$ cat src/rtl/flush_recovery_ctrl.sv
// flush_recovery_ctrl: sequences branch-misprediction recovery.
// A CDB flush is held for DRAIN_CYCLES cycles, then a one-cycle restore
// strobe moves the FRL head and ROB bottom back, then one resume cycle.
// A flush from an older branch (smaller ROB depth) arriving mid-recovery
// restarts the sequence; a flush from a younger branch is dropped.
// Optional feature: define FLUSH_RECOVERY_STATS_EN to add Rcv_FlushCnt,
// a saturating count of accepted flushes.
`timescale 1ns/1ps

module flush_recovery_ctrl #(
    parameter int unsigned DRAIN_CYCLES = 2
) (
    input  logic        Clk,
    input  logic        Resetb,
    input  logic        Cdb_Flush,
    input  logic [4:0]  Cdb_RobTag,
    input  logic [4:0]  Cdb_RobDepth,
    input  logic [4:0]  Cfc_FrlHeadPtr,
    input  logic        Cfc_Full,
    input  logic        Dis_InstValid,
    input  logic        Dis_CfcBranch,
    input  logic        Dis_Jr31Inst,
    output logic        Rcv_DisStall,
    output logic        Rcv_Busy,
    output logic        Rcv_FrlRestore,
    output logic [4:0]  Rcv_FrlHeadPtr,
    output logic        Rcv_RobRestore,
`ifdef FLUSH_RECOVERY_STATS_EN
    output logic [15:0] Rcv_FlushCnt,
`endif
    output logic [4:0]  Rcv_RobTag
);

    typedef enum logic [1:0] {
        IDLE    = 2'd0,
        DRAIN   = 2'd1,
        RESTORE = 2'd2,
        RESUME  = 2'd3
    } state_e;

    localparam logic [3:0] CNT_LOAD = 4'(DRAIN_CYCLES);

    state_e     state_q, state_d;
    logic [3:0] cnt_q, cnt_d;
    logic [4:0] tag_q, tag_d;
    logic [4:0] depth_q, depth_d;
    logic [4:0] frl_q, frl_d;
    logic       accept;
    logic       restore;

    // State, drain counter and captured flush context.
    // NOTE: sequential state uses non-blocking assignments so every register
    // samples the pre-edge values regardless of statement order.
    always_ff @(posedge Clk or negedge Resetb) begin
        if (!Resetb) begin
            state_q <= IDLE;
            cnt_q   <= '0;
            tag_q   <= '0;
            depth_q <= '0;
            frl_q   <= '0;
        end else begin
            state_q <= state_d;
            cnt_q   <= cnt_d;
            tag_q   <= tag_d;
            depth_q <= depth_d;
            frl_q   <= frl_d;
        end
    end

    // Next-state logic: flush acceptance, drain countdown, restore strobe.
    // NOTE: every signal gets a default before the case so no path leaves
    // one unassigned, which would otherwise infer a latch.
    always_comb begin
        state_d = state_q;
        cnt_d   = cnt_q;
        tag_d   = tag_q;
        depth_d = depth_q;
        frl_d   = frl_q;
        accept  = 1'b0;
        restore = 1'b0;

        // Mid-recovery, only a flush from an older branch (closer to the
        // ROB top) supersedes the one already captured.
        unique case (state_q)
            IDLE, RESUME:   accept = Cdb_Flush;
            DRAIN, RESTORE: accept = Cdb_Flush && (Cdb_RobDepth < depth_q);
            default:        accept = 1'b0;
        endcase

        unique case (state_q)
            IDLE: ;
            DRAIN: begin
                if (cnt_q > 4'd1) begin
                    cnt_d = cnt_q - 4'd1;
                end else begin
                    cnt_d   = '0;
                    state_d = RESTORE;
                end
            end
            RESTORE: begin
                restore = 1'b1;
                state_d = RESUME;
            end
            RESUME:  state_d = IDLE;
            default: state_d = IDLE;
        endcase

        // A newly accepted flush wins over everything, including a restore
        // that would otherwise fire this cycle with stale context.
        if (accept) begin
            tag_d   = Cdb_RobTag;
            depth_d = Cdb_RobDepth;
            frl_d   = Cfc_FrlHeadPtr;
            cnt_d   = CNT_LOAD;
            state_d = DRAIN;
            restore = 1'b0;
        end
    end

    assign Rcv_Busy       = (state_q != IDLE);
    assign Rcv_FrlRestore = restore;
    assign Rcv_RobRestore = restore;
    assign Rcv_FrlHeadPtr = frl_q;
    assign Rcv_RobTag     = tag_q;
    assign Rcv_DisStall   = Cdb_Flush || Rcv_Busy ||
                            (Cfc_Full && Dis_InstValid && (Dis_CfcBranch || Dis_Jr31Inst));

`ifdef FLUSH_RECOVERY_STATS_EN
    logic [15:0] flush_cnt_q;

    // Saturating count of accepted flushes; dropped flushes never count.
    always_ff @(posedge Clk or negedge Resetb) begin
        if (!Resetb) begin
            flush_cnt_q <= '0;
        end else if (accept && (flush_cnt_q != 16'hFFFF)) begin
            flush_cnt_q <= flush_cnt_q + 16'd1;
        end
    end

    assign Rcv_FlushCnt = flush_cnt_q;
`endif

endmodule

$ cat config.mk
export PLATFORM = ihp-sg13g2
export DESIGN_NAME = flush_recovery_ctrl
export DESIGN_NICKNAME = d
export VERILOG_FILES = /design/src/rtl/flush_recovery_ctrl.sv
export SDC_FILE = /design/constraint.sdc
export NUM_CORES = 1
export LEC_CHECK = 0
export ABC_CLOCK_PERIOD_IN_PS = 950
export BUFFER_PORTS_ARGS = -buffer_cell sg13g2_buf_1
export CAP_MARGIN = 20
export CORE_MARGIN = 35
export CORE_UTILIZATION = 40
export DETAILED_ROUTE_END_ITERATION = 16
export PLACE_DENSITY = 0.74
export SYNTH_ARGS = -nofsm -noshare
export SYNTH_HDL_FRONTEND = slang
export SYNTH_SLANG_ARGS = --single-unit
export TNS_END_PERCENT = 10
$ cat constraint.sdc
create_clock -name Clk -period 0.95 [get_ports Clk]
set_input_delay 0.1425 -clock Clk [delete_from_list [all_inputs] [get_ports Clk]]
set_output_delay 0.1425 -clock Clk [all_outputs]
set_load 0.005 [all_outputs]
; Yosys cells after proc, flatten, opt, wreduce, memory -nomap -nowiden
; Cells that the tools add are included.
[totals]
reg_bits = 21
latchBits = 0
ramBits = 0
rom_bits = 0
inputBits = 22
out_inout_bits = 14
elab_cells = 34
n_memories = 0
[op_classes]
addsub = 1
mul = 0
n_div = 0
n_lt_le_gt_ge = 2
eq_ne = 4
shift = 0
n_mux = 9
bitwise = 0
n_reduce_logical = 13
[op_table]
columns = operator, count
row1 = two-way mux 4 bit, 3
row2 = one-hot mux 2 bit (3 select lines), 1
row3 = < comparator 5 bit, 1
row4 = equality test 2 bit (second input constant), 2
row5 = > comparator 4 x 1 -> 1 bit (second input constant), 1
row6 = two-way mux 2 bit, 2
row7 = nonzero test 2 bit, 2
row8 = nonzero test 4 bit, 1
row9 = OR reduction 2 bit, 2
row10 = subtractor 4 x 1 -> 4 bit (second input constant), 1
row11 = logical AND 1 bit, 3
row12 = logical OR 1 bit, 3
row13 = inequality test 3 bit (second input constant), 1
row14 = equality test 2 x 1 -> 1 bit (second input constant), 1
row15 = logical NOT 2 bit, 1
row16 = two-way mux 1 bit, 2
row17 = one-hot mux 1 bit (2 select lines), 1
row18 = AND reduction 2 bit, 1

; Logic depth before layout (Yosys ltp)
; Gate-level depths: netlist (run 1).
[depth]
word_depth = 5
ltp_mapped = 7

; Worst setup path before layout (run 1)
; Ideal clock, no wire load.
[synth_timing]
path_kind = register to output
from = register state_q[0]
to = output Rcv_RobRestore
t_arrival_ps = 906
required_time_ps = 808
path_slack_ps = -98
stages_incl_launch_ff = 8
path_cell_list = dfrbpq_1 xnor2_1 nand2b_2 nor3_2 a21oi_2 buf_8 nor2_1 buf_1
[synth_between]
elab_chain_len = 4
elab_cells_between_ends = 9
classes_between = eq/ne: 3 / mux: 3 / reduce/logical: 3
[synth_rtl]
columns = element, line
row1 = from (decl), 43  ; state_e state_q, state_d;
row2 = from (signal assigned), 62  ; state_q <= state_d;
row3 = equality test 2 x 1 -> 1 bit (tied with other cells), 84  ; unique case (state_q)
row4 = OR reduction 2 bit, 84
row5 = one-hot mux 1 bit (2 select lines), 84
row6 = two-way mux 1 bit *, 110  ; if (accept) begin
row7 = to (decl), 27  ; output logic Rcv_RobRestore,
; Mark *: on every way between the ends. The rest lies on a longest branch, timed or not.

; Final worst setup path (run 1)
[layout_timing]
from = register state_q[1]
to = output Rcv_FrlRestore
[layout_between]
elab_chain_len = 4
elab_cells_between_ends = 9
classes_between = eq/ne: 3 / mux: 3 / reduce/logical: 3
[layout_rtl]
columns = element, line
row1 = equality test 2 x 1 -> 1 bit (tied with other cells), 84
row2 = OR reduction 2 bit, 84
row3 = one-hot mux 1 bit (2 select lines), 84
row4 = two-way mux 1 bit *, 110
row5 = to (decl), 25  ; output logic Rcv_FrlRestore,
; Marks and branches as above.

==> impl_metrics.ini, run 1 <==
[clocking]
clk_path_buf_depth = 2
cts_made_buffers = 5
clk_pin_slew_ps = 70
cts.htree.levels = 2
cts_tree = done
cts_hold_buf = 0
cts_sinks = 21
insertion_delay_ps = 200
cts_root_buffer = buf_2

[timing]
timing.final.crit_share = 1.25
drv_fanout = 0
fmax_mhz = 842
setup_ws_ps = -238
slew_violations = 0
slew_headroom = 0.906
hold_slack_ps = 136
tightest_slew_ps = 235
period_needed_ps = 1190
rsz0062_at_grt = yes
hold_viol = 0
clock_skew_ps = 7.64
finalSetupViolations = 24

[power_and_ir_drop]
p_sw_uw = 1090
internal-power_uw = 2860
power.leakage_uw = 0.130
combPwrFrac = 0.447
peakVddDrop_mv = 8.45
p_sw_frac = 0.275
p_seq_frac = 0.476
pwr-share-clk = 0.078
cellPowerDensity_nw_per_um2 = 1580

[route]
drtPass1Iterations = 4
ant_nets = 0
routedWlPerCell_um = 24.9
drc = 0
finalWirelength_um = 4430
initialDrtViolationCount = 29
vias = 953
avgViaCountPerCell = 5.35

[floorplan]
io_pins = 36
core_um2 = 4380
core.rowCount = 17
die_w_um = 139
initial_core_util = 0.429
die_h_um = 139
n_tap_cell = 0
die_area_um2 = 19200

[layout]
diodes = 0
area_delta_synth_final_pct = 32.7
utilization = 0.570
layout_commonest_cell = buf_1
mostFrequentLayoutCells = buf_1, dfrbpq_1, mux2_1
nets = 199
final_area_um2 = 2490
final_layout_size_suffix_gt1_frac = 0.107

[logic_synthesis]
postSynthCellCount = 98
seq_area_frac_synth = 0.547
yosys.area.top_type_share = 0.547
syn-mean-instance-area_um2 = 19.2
netlist_area_um2 = 1880
synth_fp_nets = 120
yosysWarnings = 1
synth_cell_types = 23
synth-seq-cells = 21
synth_area_leaders = dfrbpq_1, mux2_1, nor2_1, nor3_1, o21ai_1
synth_largest_area_cell = dfrbpq_1

[global_routing]
grt_antenna_before_repair = 0
grt_first_pass_wirelength_um = 6670
grt-ovfl-total = 0
grt_pass1_vias = 984
grt_start_max_net_pins = 9
grtUsageTotal = 0.0314

[place]
post-place-ws_ps = -121
dpl_cell_area_um2 = 2340
place.gp.congestion = 0.560
dp_hpwl_um = 3550
portBuffers = 35

[worst_hold_path]
hp-start = Cdb_RobTag[3]
hold_class = in -> reg

[status]
violations = negative setup slack
outcome = complete, but fails checks

[critical_path]
critPathMaxFanout = 3
crit_type = reg -> out
start_kind = flip-flop
rr_startpoint = state_q[1]
crit_start = state_q[1]
arrival_ps = 1050
cp_data_required_time_ps = 810
endpoint_kind = primary output

[job]
maxCapViolCount = 0
critical path: stages (launching register included):
cell and delay (ps):
dfrbpq_2 200, xnor2_1 120, nand2b_2 130, nor3_2 80, a21oi_2 90, buf_8 90
nor2_2 50, buf_2 80
power by group through the flow:
stage | clock network (uW) | logic, uW | registers (uW)
final | 307 | 1760 | 1880
after global routing | 342 | 1920 | 1910
after CTS | 321 | 1720 | 1880
after detailed placement | 0 | 1540 | 1900
after global placement | 0 | 1480 | 1890
after floorplan | 0 | 983 | 1900
Yosys cell counts:
master	n
a21oi_1	5
a21oi_2	1
a221oi_1	1
a22oi_1	3
and2_1	3
buf_1	1
buf_8	2
dfrbpq_1	21
inv_1	5
mux2_1	13
nand2_1	6
nand2_2	1
nand2b_1	3
nand2b_2	2
nand3b_1	2
nor2_1	10
nor2b_1	1
nor3_1	7
nor3_2	1
o21ai_1	7
or2_1	1
or4_1	1
xnor2_1	1
flip-flops by register name, summed over array words and instances, names as in the netlist:
signal	count
Rcv_FrlHeadPtr	5
Rcv_RobTag	5
depth_q	5
cnt_q	4
state_q	2
final timing paths:
kind,to,slack (ps),depth (start not counted)
worst max register to register,depth_q[4],-230,7
max in group asynchronous,Rcv_FrlHeadPtr[1],390,2
worst min-delay path,Rcv_RobTag[3],140,2
worst min register to register,cnt_q[0],310,2
worst max-delay path,Rcv_FrlRestore,-240,7
min in group asynchronous,state_q[1],260,1
metrics by stage:
| step | cells | TNS [ps] | power (uW) |
|---|---|---|---|
| 2_1_floorplan | 98 | -512 | 2890 |
| 3_3_place_gp | 160 | -592 | 3370 |
| 3_5_place_dp | 160 | -1660 | 3440 |
| 4_1_cts | 179 | -4560 | 3920 |
| 5_1_grt | 178 | -5750 | 4180 |
| 6_report | 178 | -4390 | 3950 |
logic make-up after synthesis:
| kind of cell | share of synthesized area |
|---|---|
| and+or+nand+nor | 0.185 |
| muxes | 0.125 |
| AOI/OAI and AO/OA | 0.0907 |
| DFF | 0.547 |
| xor gates and xnor gates | 0.00772 |
| buffers and inverters | 0.0434 |
area by class of cell:
class / count / area, um^2
fillers: 247 / 1890
flip-flops and latches: 21 / 1030
multi-input cells: 69 / 777
repair buffers: 75 / 599
clock buffers: 5 / 45.4
inverters: 5 / 27.2
clock inverters: 3 / 16.3
layer usage:
layer | wire length (um) | vias up | GRT usage | part of all wire
Metal3 | 2270 | 25 | 0.0583 | 0.51
Metal2 | 2070 | 415 | 0.0677 | 0.47
Metal5 | 0 | - | 0 | 0
Metal4 | 89 | 0 | 0 | 0.020
Metal1 | - | 513 | - | -
repair_timing:
item	CTS	global route
pin swaps	4	3
setup buffers	11	1
resized for setup	3	3
setup endpoints to repair	22	25
Note: power is estimated with default switching activity, not from simulation.
==> run 2: changes to the inputs <==
--- a/config.mk
+++ b/config.mk
@@ -11,7 +11,9 @@
 export CORE_MARGIN = 35
 export CORE_UTILIZATION = 40
 export DETAILED_ROUTE_END_ITERATION = 16
+export MAX_ROUTING_LAYER = Metal4
 export PLACE_DENSITY = 0.74
+export SETUP_SLACK_MARGIN = 0.15
 export SYNTH_ARGS = -nofsm -noshare
 export SYNTH_HDL_FRONTEND = slang
 export SYNTH_SLANG_ARGS = --single-unit
==> run 2 against run 1 <==
Compared with the run above:
- the flow still finishes with violations (negative setup slack)
- first-iteration DRC count grew 90%
- non-clock buffer count decreased by 9
- total power decreased by 3.3%
- hold slack got worse by 0.62 ps
- global-route usage rose by 1.1 points
- clock power down 2%
- sequential power about the same
- design area is 1.4% lower
- clock skew decreased by 4.1 ps
- die area stayed put
- via count down 7.1%
- largest cell class unchanged
- largest power group unchanged
- highest routed layer unchanged
==> impl_metrics.ini, run 2 (same netlist as run 1, synthesis figures left out) <==
[status]
outcome = complete, but fails checks
violations = negative setup slack

[layout]
final_layout_size_suffix_gt1_frac = 0.148
diodes = 0
area_delta_synth_final_pct = 30.9
layout_commonest_cell = buf_1
fin_cells = 169
final_area_um2 = 2460
mostFrequentLayoutCells = buf_1, dfrbpq_1, mux2_1
nets = 190
utilization = 0.562

[floorplan]
initial_core_util = 0.429
core.rowCount = 17
die_area_um2 = 19200
die_h_um = 139
die_w_um = 139
io_pins = 36
core_um2 = 4380
n_tap_cell = 0

[critical_path]
cp_slowest_stage_delay_ps = 200
crit_top_cell = buf_1
worstSetupPathDepth = 7
r2r_slack_ps = -220
crit_type = reg -> reg
rr_startpoint = state_q[0]
crit_end = depth_q[4]
start_kind = flip-flop
endpoint_kind = flip-flop
critPathMaxFanout = 7
cp_top_family = buffers and inverters
critPathSlowestCell = dfrbpq_2
arrival_ps = 1250
crit_buf_inv = 3
r2r_cells = 7
worstReg2RegEnd = depth_q[4]
cp_data_required_time_ps = 1030
crit_chain = xnor2_1, buf_1, a22oi_1, a21oi_2, buf_8, buf_1, mux2_1
crit_start = state_q[0]

[job]
maxCapViolCount = 0

[power_and_ir_drop]
power.leakage_uw = 0.134
cellPowerDensity_nw_per_um2 = 1550
peakVddDrop_mv = 6.85

[timing]
drv_fanout = 0
clock_skew_ps = 3.51
finalSetupViolations = 23
fmax_mhz = 853
slew_headroom = 0.901
tns_ps = -3740
rsz0062_at_grt = yes
hold_viol = 0
setup_ws_ps = -222
timing.final.crit_share = 1.23
tightest_slew_ps = 249
period_needed_ps = 1170
slew_violations = 0

[global_routing]
grt_start_max_net_pins = 9
grt-ovfl-total = 0
grt_antenna_before_repair = 0
grt_pass1_vias = 964
grtUsageTotal = 0.0424
grt_first_pass_wirelength_um = 6490

[place]
portBuffers = 35
post-place-ws_ps = -84.6
dpl_cell_area_um2 = 2340
dp_cells = 157
place.gp.congestion = 0.731
dp_hpwl_um = 3630

[clocking]
cts.htree.levels = 2
clk_path_buf_depth = 2
insertion_delay_ps = 190
cts_tree = done
cts_made_buffers = 5
clk_pin_slew_ps = 60
cts_root_buffer = buf_2
cts_sinks = 21

[worst_hold_path]
hold_class = in -> reg
hp-start = Cfc_FrlHeadPtr[4]

[route]
finalWirelength_um = 4300
routedWlPerCell_um = 25.4
drc = 0
vias = 885
avgViaCountPerCell = 5.24
initialDrtViolationCount = 55
drtPass1Iterations = 4
ant_nets = 0
-- run 2: cell count changes in the layout (fill, tap and decap cells not counted), sizes merged --
cell,previous run,this run
buf,80,71
-- run 2: what timing repair did --
item | CTS | global route
endpoints found under the setup margin | 25 | 25
hold endpoints to repair | 0 | 0
setup buffers | 4 | 0
hold buffers | 0 | 0
resized for setup | 8 | 0
pin swaps | 3 | 1
-- run 2: where the power goes --
| group | switching (uW) | internal (uW) | total (uW) |
|---|---|---|---|
| clock network | 187 | 115 | 301 |
| logic | 717 | 910 | 1630 |
| registers | 132 | 1760 | 1890 |
| total | 1040 | 2780 | 3820 |
-- run 2: worst min-delay path by stage --
stage                              endpoint  slack [ps]  cells after the start
after CTS                 Rcv_FrlHeadPtr[4]         120                      2
after detailed placement           cnt_q[3]         300                      2
final                     Rcv_FrlHeadPtr[4]         130                      2
after global routing      Rcv_FrlHeadPtr[4]         100                      2
after floorplan           Rcv_FrlHeadPtr[0]         240                      0
after global placement             cnt_q[3]         290                      2
-- run 2: final cells by class --
| cell class | instances | area (um^2) |
|---|---|---|
| Clock buffer | 5 | 45.4 |
| Clock inverter | 3 | 16.3 |
| Fill cell | 237 | 1920 |
| Inverter | 5 | 27.2 |
| Multi-Input combinational cell | 69 | 784 |
| Sequential cell | 21 | 1030 |
| Timing Repair Buffer | 66 | 555 |
-- run 2: per-stage QoR --
stage	total power, uW	hold WS, ps
floorplan	2890	240
global placement	3360	288
detailed placement	3430	302
CTS	3860	123
global route	4050	99.3
finish	3820	135
-- run 2: routing by layer --
metal	wire [um]	track usage
Metal2	1910	0.0613
Metal3	2340	0.0612
Metal5	0	-
Metal4	53	0
-- run 2: worst register-to-register path, delay by kind of cell, from the launching register on --
kind | cells | stage delay, ps
AO/OA/AOI/OAI | 2 | 200
XOR/XNOR | 1 | 100
buffers and inverters | 3 | 350
flip-flops | 1 | 200
multiplexers | 1 | 200
